==> config.mk <==
export PLATFORM = ihp-sg13g2
export DESIGN_NAME = reg_move_sequencer_flat
export DESIGN_NICKNAME = d
export VERILOG_FILES = /design/src/rtl/reg_move_sequencer_if.sv /design/src/rtl/reg_move_sequencer.sv /design/src/flat_wrapper.sv
export SDC_FILE = /design/constraint.sdc
export NUM_CORES = 1
export LEC_CHECK = 0
export BUFFER_PORTS_ARGS = -buffer_cell sg13g2_buf_4
export CAP_MARGIN = 40
export CORE_MARGIN = 30
export CORE_UTILIZATION = 59
export DETAILED_ROUTE_END_ITERATION = 7
export PLACE_DENSITY_LB_ADDON = 0.25
export SKIP_LAST_GASP = 1
export SLEW_MARGIN = 20
export SYNTH_ARGS = -nofsm -noshare
export SYNTH_HDL_FRONTEND = slang
export SYNTH_SLANG_ARGS = --single-unit
export TNS_END_PERCENT = 20
==> constraint.sdc <==
create_clock -name clk -period 2 [get_ports clk]
set_input_delay 0.1 -clock clk [delete_from_list [all_inputs] [get_ports clk]]
set_output_delay 0.1 -clock clk [all_outputs]
set_load 0.005 [all_outputs]
==> src/rtl/reg_move_sequencer_if.sv <==
// rtl/reg_move_sequencer_if.sv - start/busy/done handshake and Ctrl_Bus select/load lines of the move sequencer
interface reg_move_sequencer_if;
    logic       start;
    logic [3:0] src;
    logic [3:0] dst;
    logic [7:0] sel;
    logic [9:0] ld;
    logic       busy;
    logic       done;
    logic       err;

    modport master (
        output start, src, dst,
        input  sel, ld, busy, done, err
    );

    modport slave (
        input  start, src, dst,
        output sel, ld, busy, done, err
    );
endinterface

==> src/rtl/reg_move_sequencer.sv <==
// rtl/reg_move_sequencer.sv - one MOV8 register-to-register move with settle/load/hold bracketing
module reg_move_sequencer #(
    parameter int SEL_SETUP = 2,
    parameter int LD_WIDTH  = 2,
    parameter int SEL_HOLD  = 1
) (
    input  logic                clk,
    input  logic                rst_n,
    reg_move_sequencer_if.slave bus
);
    localparam logic [2:0] ST_IDLE  = 3'd0;
    localparam logic [2:0] ST_SETUP = 3'd1;
    localparam logic [2:0] ST_LOAD  = 3'd2;
    localparam logic [2:0] ST_HOLD  = 3'd3;
    localparam logic [2:0] ST_DONE  = 3'd4;

    localparam logic [3:0] SETUP_M1 = 4'(SEL_SETUP - 1);
    localparam logic [3:0] LD_M1    = 4'(LD_WIDTH - 1);
    localparam logic [3:0] HOLD_M1  = 4'(SEL_HOLD - 1);

    logic [2:0] r_state;
    logic [3:0] r_cnt;
    logic [3:0] r_src;
    logic [3:0] r_dst;
    logic       r_bad;
    logic [7:0] r_sel;
    logic [9:0] r_ld;
    logic       r_busy;
    logic       r_done;
    logic       r_err;

    logic [2:0] w_state_nxt;
    logic [3:0] w_cnt_nxt;
    logic [3:0] w_src_nxt;
    logic [3:0] w_dst_nxt;
    logic       w_bad_nxt;
    logic [7:0] w_sel_nxt;
    logic [9:0] w_ld_nxt;
    logic       w_busy_nxt;
    logic       w_done_nxt;
    logic       w_err_nxt;
    logic       w_drive_nxt;

    always_comb begin
        w_state_nxt = r_state;
        w_cnt_nxt   = r_cnt;
        w_src_nxt   = r_src;
        w_dst_nxt   = r_dst;
        w_bad_nxt   = r_bad;
        case (r_state)
            ST_IDLE: begin
                if (bus.start) begin
                    w_src_nxt = bus.src;
                    w_dst_nxt = bus.dst;
                    w_bad_nxt = (bus.src > 4'd7) || (bus.dst > 4'd9);
                    if (w_bad_nxt) begin
                        w_state_nxt = ST_DONE;
                    end else begin
                        w_state_nxt = ST_SETUP;
                        w_cnt_nxt   = SETUP_M1;
                    end
                end
            end
            ST_SETUP: begin
                if (r_cnt == 4'd0) begin
                    w_state_nxt = ST_LOAD;
                    w_cnt_nxt   = LD_M1;
                end else begin
                    w_cnt_nxt = r_cnt - 4'd1;
                end
            end
            ST_LOAD: begin
                if (r_cnt == 4'd0) begin
                    w_state_nxt = ST_HOLD;
                    w_cnt_nxt   = HOLD_M1;
                end else begin
                    w_cnt_nxt = r_cnt - 4'd1;
                end
            end
            ST_HOLD: begin
                if (r_cnt == 4'd0) begin
                    w_state_nxt = ST_DONE;
                end else begin
                    w_cnt_nxt = r_cnt - 4'd1;
                end
            end
            ST_DONE: w_state_nxt = ST_IDLE;
            default: w_state_nxt = ST_IDLE;
        endcase
    end

    // Strobes are decoded from the next state so they register on the same edge the state moves;
    // an illegal request never enters SETUP/LOAD/HOLD, so no strobe sees an out-of-range code.
    always_comb begin
        w_drive_nxt = (w_state_nxt == ST_SETUP) || (w_state_nxt == ST_LOAD) || (w_state_nxt == ST_HOLD);
        w_sel_nxt   = w_drive_nxt ? (8'd1 << w_src_nxt[2:0]) : 8'd0;
        w_ld_nxt    = (w_state_nxt == ST_LOAD) ? (10'd1 << w_dst_nxt) : 10'd0;
        w_busy_nxt  = w_drive_nxt;
        w_done_nxt  = (w_state_nxt == ST_DONE);
        w_err_nxt   = w_done_nxt && w_bad_nxt;
    end

    always_ff @(posedge clk or negedge rst_n) begin
        if (!rst_n) begin
            r_state <= ST_IDLE;
            r_cnt   <= 4'd0;
            r_src   <= 4'd0;
            r_dst   <= 4'd0;
            r_bad   <= 1'b0;
            r_sel   <= 8'd0;
            r_ld    <= 10'd0;
            r_busy  <= 1'b0;
            r_done  <= 1'b0;
            r_err   <= 1'b0;
        end else begin
            r_state <= w_state_nxt;
            r_cnt   <= w_cnt_nxt;
            r_src   <= w_src_nxt;
            r_dst   <= w_dst_nxt;
            r_bad   <= w_bad_nxt;
            r_sel   <= w_sel_nxt;
            r_ld    <= w_ld_nxt;
            r_busy  <= w_busy_nxt;
            r_done  <= w_done_nxt;
            r_err   <= w_err_nxt;
        end
    end

    assign bus.sel  = r_sel;
    assign bus.ld   = r_ld;
    assign bus.busy = r_busy;
    assign bus.done = r_done;
    assign bus.err  = r_err;
endmodule

==> src/flat_wrapper.sv <==
// flat-port wrapper written by rule: the top's interface ports become plain ports
module reg_move_sequencer_flat 
#(
    parameter int SEL_SETUP = 2,
    parameter int LD_WIDTH  = 2,
    parameter int SEL_HOLD  = 1
)
  (clk, rst_n, bus_start, bus_src, bus_dst, bus_sel, bus_ld, bus_busy, bus_done, bus_err);
  reg_move_sequencer_if bus_i ();
  input  logic clk;
  input  logic rst_n;
  input wire logic [$bits(bus_i.start)-1:0] bus_start;
  input wire logic [$bits(bus_i.src)-1:0] bus_src;
  input wire logic [$bits(bus_i.dst)-1:0] bus_dst;
  output wire logic [$bits(bus_i.sel)-1:0] bus_sel;
  output wire logic [$bits(bus_i.ld)-1:0] bus_ld;
  output wire logic [$bits(bus_i.busy)-1:0] bus_busy;
  output wire logic [$bits(bus_i.done)-1:0] bus_done;
  output wire logic [$bits(bus_i.err)-1:0] bus_err;
  assign bus_i.start = bus_start;
  assign bus_i.src = bus_src;
  assign bus_i.dst = bus_dst;
  assign bus_sel = bus_i.sel;
  assign bus_ld = bus_i.ld;
  assign bus_busy = bus_i.busy;
  assign bus_done = bus_i.done;
  assign bus_err = bus_i.err;
  reg_move_sequencer #(.SEL_SETUP(SEL_SETUP), .LD_WIDTH(LD_WIDTH), .SEL_HOLD(SEL_HOLD)) u_core (.clk(clk), .rst_n(rst_n), .bus(bus_i));
endmodule
==> results of run 1 <==
sequential cells by signal, indices dropped and copies added (netlist names):
name and count:
u_core.bus.ld 10, u_core.bus.sel 8, u_core.r_cnt 4, u_core.r_dst 4, u_core.r_src 3, u_core.r_state 2, u_core.bus.busy 1, u_core.bus.done 1
u_core.bus.err 1, u_core.r_bad 1
through the flow:
step                      hold WS, ps  area (um^2)  setup slack, ps
after CTS                        67.2         3540              585
after detailed placement          292         3390              598
after floorplan                   197         2970              854
after global placement            288         3390              686
after global routing             55.0         3540              471
final                            76.1         3540              555
final cells by class:
cell class,count,share of cell area
timing repair buffer,40,0.145
inverter,7,0.0113
sequential,35,0.484
clock inverter,5,0.00768
multi-input combinational,96,0.315
clock buffer,9,0.0369
worst paths after layout:
| kind | from | end | slack (ps) | depth (start not counted) |
|---|---|---|---|---|
| worst max-delay path | u_core.r_state[0] | u_core.bus.sel[6] | 560 | 7 |
| worst min-delay path | rst_n | u_core.r_bad | 80 | 1 |
| worst max register to register | u_core.r_state[0] | u_core.bus.sel[6] | 560 | 7 |
| worst min register to register | u_core.r_cnt[3] | u_core.r_cnt[3] | 300 | 2 |
| max in group asynchronous | rst_n | u_core.bus.sel[1] | 1450 | 3 |
| min in group clk | bus_src[1] | u_core.r_src[1] | 90 | 2 |
where the power goes:
group	internal [uW]	switching [uW]
logic	347	334
registers	1230	91.5
clock network	172	156
total	1750	581
cells by family (layout without fill, tap and decap cells):
group / count (synthesis) / count (layout) / share of synthesized area
multiplexers: 12 / 12 / 0.0733
AO/OA/AOI/OAI: 20 / 20 / 0.0697
AND/OR/NAND/NOR: 63 / 63 / 0.228
flip-flops: 35 / 35 / 0.578
buffers and inverters: 12 / 61 / 0.0465
XOR/XNOR: 1 / 1 / 0.00489
critical path, delay by kind of cell (launching register included):
family | cells | cell delay [ps]
DFF | 1 | 240
buffers and inverters | 3 | 450
and+or+nand+nor | 3 | 490
AOI/OAI and AO/OA | 1 | 130
routing by layer:
layer	up-vias	global-route usage	part of all wire
Metal1	625	-	-
Metal5	-	0	0
Metal3	20	0.0619	0.42
Metal2	542	0.109	0.56
Metal4	0	0	0.016
cell usage in the layout (no fill, tap or decap), types with 3 or more instances in the layout:
cell      count
buf_4        40
o21ai_1      10
nor2_1        7
dfrbpq_1     35
nand2b_1      4
mux2_1       12
nor2b_1       9
a21oi_2       3
and3_1       18
inv_1        11
nand2_1       5
buf_1         9
a21oi_1       5
==> run metrics, run 1 <==
Core Region=roughly 4800 um^2; area of the multi-input gates=1120 um^2; Synth Cell Area=about 3000 um^2; Reg clk slew, reported paths=about 40 ps; vias per cell=6.18; synth cell count leaders=35 x dfrbpq_1, 18 x and3_1, 12 x mux2_1; Worst-Margin Slew=between 300 and 400 ps; Syn Nets=between 150 and 200; final core utilization=0.738; Vias=1,187; status=finished, final reports clean; Ys Warns=1; n_diodes=0; max cap viols=0; Die Span Y=~130 um; post-route setup TNS=0 ps; Detailed Routing Iterations Pass 1=4; wl on Metal2=2830 um; grt total ovfl=0; antenna-violating nets left=0; TritonCTS buffer count=9; critical-path maximum fanout=8; full die area=about 17,000 um^2; Synth top area share=0.578; Clock Skew=3.32 ps; Pwr per Cell Area=658 nW/um^2; Synth area leaders=dfrbpq_1 58%, and3_1 7.7%, mux2_1 7.3%; #FFs+latches synth=35; H-Tree Depth=3; RePlAce Congestion=0.510; Tcrit/Tclk final=0.722; layout cell share with drive strength beyond 1=0.260; synth unique cells=32; die width=about 130 um; Max Slew Vio Count=0; Overall Power=2330 uW; Synth Flop Type=dfrbpq_1; IO Pins=32; vias in the first global route=1,183; Leak Pwr=0.104 uW; Final Non-Filler Cells=192; Final setup viols=0; Layout Nets=200; most instantiated library cell after synthesis=dfrbpq_1; placed insts=178; largest net degree at the start of global routing=9; CTS max path bufs=2; initial drt markers=89; GRT Overall Usage=0.0414; setup bufs post-CTS=0; row count=18; Tapcells=0; Reg area=1710 um^2; Hold WC Path Type=in2async; crit end category=flip-flop; Routed WL=just over 5000 um; # DRC=0; fmax=692 MHz; Max IR drop VDD=~6.3 mV; Starting Density=0.618; Min Clock Period, post-route=1440 ps; RSZ-0062 raised after global routing=false; most used cell along the critical path=buf_1; P&R area growth vs syn=19.4%; DR WL Metal4=83 um; Critical Path RT=2090 ps; slowest stage delay, CP=250 ps; WL per Instance=26.3 um; worst path cell trace=nor2_2 > buf_1 > nand2_1 > buf_1 > a21oi_2 > inv_1 > nor3_1; Worst Path Arrival=1530 ps; final hold vios=0; Syn Inst Count=143; first-pass GRT wire length=7760 um; Filler cells=204; TritonCTS clock tree=done; initial antenna violation count=0; I/O Buffers=31; max-fanout violation count=0; Worst path slowest cell=nand2_1; routed wire length on Metal3=2130 um; critical path class=reg2reg; Yosys top cell by area=dfrbpq_1; post-DP HPWL=4010 um; root buf cell=buf_4; Avg Cell Area, Syn=20.8 um^2; post-CTS sizing=0; register area share after synthesis=0.578; Max-slew headroom=0.870; Hold Buf Count CTS=0; CP startpoint kind=flip-flop; worst skew pair latency=approximately 220 ps; number of clock sinks=35
(Power assumes the default switching activity.)
==> run 2: changes to the inputs <==
--- a/config.mk
+++ b/config.mk
@@ -8,7 +8,7 @@
 export BUFFER_PORTS_ARGS = -buffer_cell sg13g2_buf_4
 export CAP_MARGIN = 40
 export CORE_MARGIN = 30
-export CORE_UTILIZATION = 59
+export CORE_UTILIZATION = 55
 export DETAILED_ROUTE_END_ITERATION = 7
 export PLACE_DENSITY_LB_ADDON = 0.25
 export SKIP_LAST_GASP = 1
==> constraint.sdc (replaced) <==
create_clock -name clk -period 1.4 [get_ports clk]
set_input_delay 0.07 -clock clk [delete_from_list [all_inputs] [get_ports clk]]
set_output_delay 0.07 -clock clk [all_outputs]
set_load 0.005 [all_outputs]
==> run 2 against run 1 <==
Hold slack got worse by 15 ps; sequential share of layout area fell by 0.20 points; power rose by 43%; count of clock-buffer cells in the layout did not move; setup slack got worse by 340 ps; combinational power rose by 44%; sequential cell count did not move; first-iteration DRC count fell by 39%; global-route usage fell by 0.17 points; fmax rose by 22%; critical endpoint is now u_core.bus.ld[1].
==> run metrics, run 2 (synthesized netlist as in run 1, its figures left out) <==
status=finished, final reports clean; Vias=1,185 (-0.17%); H-Tree Depth=3 (unchanged); largest net degree at the start of global routing=9 (unchanged); number of clock sinks=35 (unchanged); TritonCTS buffer count=9 (unchanged); Die Span Y=133 um (+1.9%); most used cell along the critical path=nor4_2; largest delay contributor family on the critical path=simple AND/OR/NAND/NOR gates; full die area=17,800 um^2 (+3.9%); Tapcells=0 (unchanged); commonest non-fill, non-tap cell in the layout=buf_4; Clock Skew=4.79 ps (+1.48 ps); Tcrit/Tclk final=0.846 (+0.124); Pwr per Cell Area=939 nW/um^2 (+43%); Critical Path RT=1500 ps (-590 ps); Leak Pwr=0.129 uW (+24%); RePlAce Congestion=0.522 (+2.4%); max reg flops=10 (unchanged); antenna-violating nets left=0 (unchanged); CP startpoint kind=flip-flop; Filler cells=246 (+21%); Routed WL=5010 um (-0.69%); post-route setup TNS=0 ps (unchanged); first-pass GRT wire length=7600 um (-2.1%); critical-path maximum fanout=8 (unchanged); Max IR drop VDD=5.93 mV (-5.2%); Combinational Power Share=0.294 (+0.002); worst skew pair latency=220 ps (about the same); P&R area growth vs syn=19.9%; Max-slew headroom=0.877 (+0.00669); Min Clock Period, post-route=1180 ps (-260 ps); critical path class=reg2reg; IO Pins=32 (unchanged); CP startpoint=u_core.r_cnt[0]; n_diodes=0 (unchanged); row count=19 (+1); crit end category=flip-flop; setup bufs post-CTS=0 (unchanged); max cap viols=0 (unchanged); Max Slew Vio Count=0 (unchanged); final core utilization=0.679 (-0.0591); post-CTS sizing=0 (unchanged); Hold Buf Count CTS=0 (unchanged); Reg clk slew, reported paths=40 ps (about the same); Critical R2R Launch=u_core.r_cnt[0]; Internal=2510 uW (+43%); # DRC=0 (unchanged); max-fanout violation count=0 (unchanged); I/O Buffers=31 (unchanged); root buf cell=buf_4; Worst Path Arrival=1280 ps (-250 ps); Worst-Margin Slew=308 ps (-16.8 ps); clock share of power=0.141 (about the same); Layout Nets=202 (+1.0%); WL per Instance=25.8 um (-1.7%); initial antenna violation count=0 (unchanged); final hold vios=0 (unchanged); Hold WC Path Type=in2async; Setup WS pre-CTS=237 ps (-361 ps); CTS max path bufs=2 (unchanged); Final setup viols=0 (unchanged); most frequent cells in the layout=40 x buf_4, 35 x dfrbpq_1, 18 x and3_1; fmax=844 MHz (+22%); die width=133 um (+1.9%); Core Region=5240 um^2 (+9.1%); Starting Density=0.566 (-0.0518); switch share=0.249 (about the same); Detailed Routing Iterations Pass 1=4 (unchanged); GRT Overall Usage=0.0397 (-0.00175); grt total ovfl=0 (unchanged); RSZ-0062 raised after global routing=false; vias per cell=6.11 (-1.2%); layout cell share with drive strength beyond 1=0.258 (-0.00268); Psw=833 uW (+43%); Overall Power=3340 uW (+43%); Worst path slowest cell=nor4_2; post-DP HPWL=3910 um (-2.3%); TritonCTS clock tree=done; slowest stage delay, CP=260 ps (about the same); worst path cell trace=nor4_2 > mux2_1 > nor4_2 > and3_1; initial drt markers=54 (-39%); critical path buffer and inverter count=0 (-3); Flop pwr share=0.565 (-0.002); post-route setup slack=215 ps (-340 ps); vias in the first global route=1,198 (+1.3%)
run 2: cell count changes in the layout (fill, tap and decap cells not counted):
cell   previous run  this run
buf_1             9        11
run 2: power groups by stage:
stage	combinational (uW)	sequential (uW)	clock, uW
after floorplan	733	1870	0
after global routing	1090	1910	526
after global placement	957	1890	0
after CTS	998	1890	489
after detailed placement	991	1900	0
final	983	1890	472
run 2: per-stage QoR:
step                      cell area [um^2]  hold slack [ps]  instances
after global routing                  3560             40.1        194
after global placement                3400              284        180
after CTS                             3560             51.9        194
after floorplan                       2970              167        143
final                                 3560             60.7        194
after detailed placement              3400              284        180
run 2: worst register-to-register path, stage delays in order, from the launching register on:
cell,delay (ps)
dfrbpq_1,220
nor4_2,180
mux2_1,210
nor4_2,260
and3_1,190
run 2: path summary, 6_finish.rpt:
kind | depth (start not counted) | to | slack, ps
min reg2reg | 2 | u_core.r_cnt[3] | 300
min in group clk | 2 | u_core.r_dst[1] | 60
min | 1 | u_core.r_state[1] | 60
max reg2reg | 4 | u_core.bus.ld[1] | 220
max | 4 | u_core.bus.ld[1] | 220
max in group asynchronous | 2 | u_core.r_src[1] | 1060
run 2: layout make-up:
cell class | count | area, um^2 | area share
Timing Repair Buffer | 42 | 530 | 0.149
Clock buffer | 9 | 131 | 0.0367
Inverter | 7 | 39.9 | 0.0112
Sequential cell | 35 | 1710 | 0.482
Clock inverter | 5 | 27.2 | 0.00765
Multi-Input combinational cell | 96 | 1120 | 0.314
run 2: routing by layer:
metal	GRT usage	wire, um	vias up
Metal1	-	-	628
Metal2	0.107	2880	536
Metal3	0.0575	2060	19
Metal4	0	65	2
Metal5	0	12	-
==> run 3: changes to the inputs <==
==> constraint.sdc (replaced) <==
create_clock -name clk -period 1.2 [get_ports clk]
set_input_delay 0.06 -clock clk [delete_from_list [all_inputs] [get_ports clk]]
set_output_delay 0.06 -clock clk [all_outputs]
set_load 0.005 [all_outputs]
==> run 3 against run 2 <==
Combinational power is 20% higher; via count is 3.5% higher; routed wire length is 0.40% higher; fmax is 3.8% higher; sequential share of layout area is 0.32 points lower; final cell count is 1.5% higher; critical path type unchanged; global-route usage is 0.074 points higher; power is 17% higher; critical path depth is 1 higher; clock power is 17% higher; die area stayed put; design area is 0.66% higher.
==> run metrics, run 3 (synthesized netlist as in run 1, its figures left out) <==
Final setup viols=0 (unchanged); area of the multi-input gates=1120 um^2 (unchanged); Hold WC Path Type=in2async; Critical R2R Launch=u_core.r_cnt[0]; P&R area growth vs syn=20.7%; number of clock sinks=35 (unchanged); Reg area=1710 um^2 (unchanged); TritonCTS buffer count=9 (unchanged); flop-to-flop setup slack=60 ps (-160 ps); Max-slew headroom=0.915 (+0.0381); Max Slew Vio Count=0 (unchanged); max-fanout violation count=0 (unchanged); Reg clk slew, reported paths=40 ps (about the same); Worst-Margin Slew=213 ps (-95.4 ps); commonest non-fill, non-tap cell in the layout=buf_4; Tcrit/Tclk final=0.952 (+0.105); Clock Skew=4.05 ps (-0.744 ps); Hold Buf Count CTS=0 (unchanged); post-DP HPWL=3960 um (+1.2%); WL per Instance=25.5 um (-1.1%); Die Span Y=133 um (unchanged); Critical Path RT=1300 ps (-200 ps); Flop pwr share=0.558 (-0.007); Pwr per Cell Area=1090 nW/um^2 (+17%); Leak Pwr=0.129 uW (+0.30%); worst path cell trace=nor4_2 > mux2_1 > nor4_2 > buf_2 > and3_1; Detailed Routing Iterations Pass 1=4 (unchanged); Starting Density=0.566 (unchanged); crit end category=flip-flop; initial drt markers=44 (-19%); CTS max path bufs=2 (unchanged); Worst path slowest cell=dfrbpq_1; critical-path maximum fanout=8 (unchanged); Max IR drop VDD=9.23 mV (+56%); # DRC=0 (unchanged); Overall Power=3920 uW (+17%); Tapcells=0 (unchanged); Layout Nets=205 (+1.5%); grt total ovfl=0 (unchanged); clock share of power=0.140 (about the same); CP startpoint kind=flip-flop; status=finished, final reports clean; Min Clock Period, post-route=1140 ps (-43.0 ps); IO Pins=32 (unchanged); post-route setup TNS=0 ps (unchanged); Internal=2940 uW (+17%); switch share=0.249 (-0.000758); vias in the first global route=1,187 (-0.92%); initial antenna violation count=0 (unchanged); max reg flops=10 (unchanged); Filler cells=237 (-3.7%); largest net degree at the start of global routing=9 (unchanged); worst skew pair latency=220 ps (about the same); critical path class=reg2reg; Core Region=5240 um^2 (unchanged); die width=133 um (unchanged); RSZ-0062 raised after global routing=false; layout cell share with drive strength beyond 1=0.259 (+0.00115); Combinational Power Share=0.302 (+0.008); vias per cell=6.22 (+1.9%); most used cell along the critical path=nor4_2; max cap viols=0 (unchanged); TritonCTS clock tree=done; I/O Buffers=31 (unchanged); Vias=1,226 (+3.5%); n_diodes=0 (unchanged); row count=19 (unchanged); root buf cell=buf_4; slowest stage delay, CP=220 ps (-40 ps); Worst Path Arrival=1240 ps (-40 ps); fmax=876 MHz (+3.8%); Routed WL=5030 um (+0.40%); CP startpoint=u_core.r_cnt[0]; GRT Overall Usage=0.0404 (+0.000737); antenna-violating nets left=0 (unchanged); Psw=974 uW (+17%); full die area=17,800 um^2 (unchanged); first-pass GRT wire length=7680 um (+1.1%); RePlAce Congestion=0.526 (+0.77%); H-Tree Depth=3 (unchanged); most frequent cells in the layout=40 x buf_4, 35 x dfrbpq_1, 18 x and3_1; final hold vios=0 (unchanged)
[run 3: power groups by stage]
stage               combinational, uW  clock (uW)  sequential, uW
global placement                 1150           0            2190
global route                     1300         609            2210
floorplan                         855           0            2190
CTS                              1190         567            2190
detailed placement               1180           0            2210
finish                           1180         550            2190
[run 3: through the flow]
| step | instance area, um^2 | instances | worst slack [ps] | utilization | hold slack, ps |
|---|---|---|---|---|---|
| 2_1_floorplan | 2970 | 143 | 54.3 | - | 157 |
| 3_3_place_gp | 3410 | 182 | 80.1 | 0.652 | 264 |
| 3_5_place_dp | 3410 | 182 | 18.3 | 0.652 | 263 |
| 4_1_cts | 3570 | 196 | 16.2 | 0.682 | 34.1 |
| 5_1_grt | 3580 | 197 | 11.1 | 0.684 | 24.7 |
| 6_report | 3580 | 197 | 58.1 | 0.684 | 37.0 |
[run 3: repair_timing]
action                                  CTS  global route
setup buffers                             0             1
endpoints found under the setup margin    0             8
resized for setup                         0             0
[run 3: critical path, delay by kind of cell, from the launching register on]
family / cells / cell delay, ps
simple gates: 3 / 450
mux: 1 / 220
flops: 1 / 220
buf+inv: 1 / 140
[run 3: final timing paths]
| check | endpoint | depth (start not counted) |
|---|---|---|
| min in group clk | u_core.r_src[1] | 2 |
| worst min-delay path | u_core.bus.ld[9] | 1 |
| worst max-delay path | u_core.bus.ld[0] | 5 |
| worst max register to register | u_core.bus.ld[0] | 5 |
| max in group asynchronous | u_core.bus.sel[0] | 2 |
| worst min register to register | u_core.r_cnt[3] | 2 |
[run 3: per-layer routing]
layer   share of wire  wire length (um)  vias to the layer above  GRT usage
Metal1              -                 -                      634          -
Metal2           0.55              2780                      548      0.110
Metal3           0.41              2080                       44     0.0577
Metal4          0.035               174                        0          0
Metal5              0                 0                        -          0
[run 3: area by class of cell]
class / instances / share of cell area
sequential: 35 / 0.479
multi-input combinational: 96 / 0.312
timing repair buffer: 45 / 0.155
clock buffer: 9 / 0.0365
inverter: 7 / 0.0111
clock inverter: 5 / 0.00760
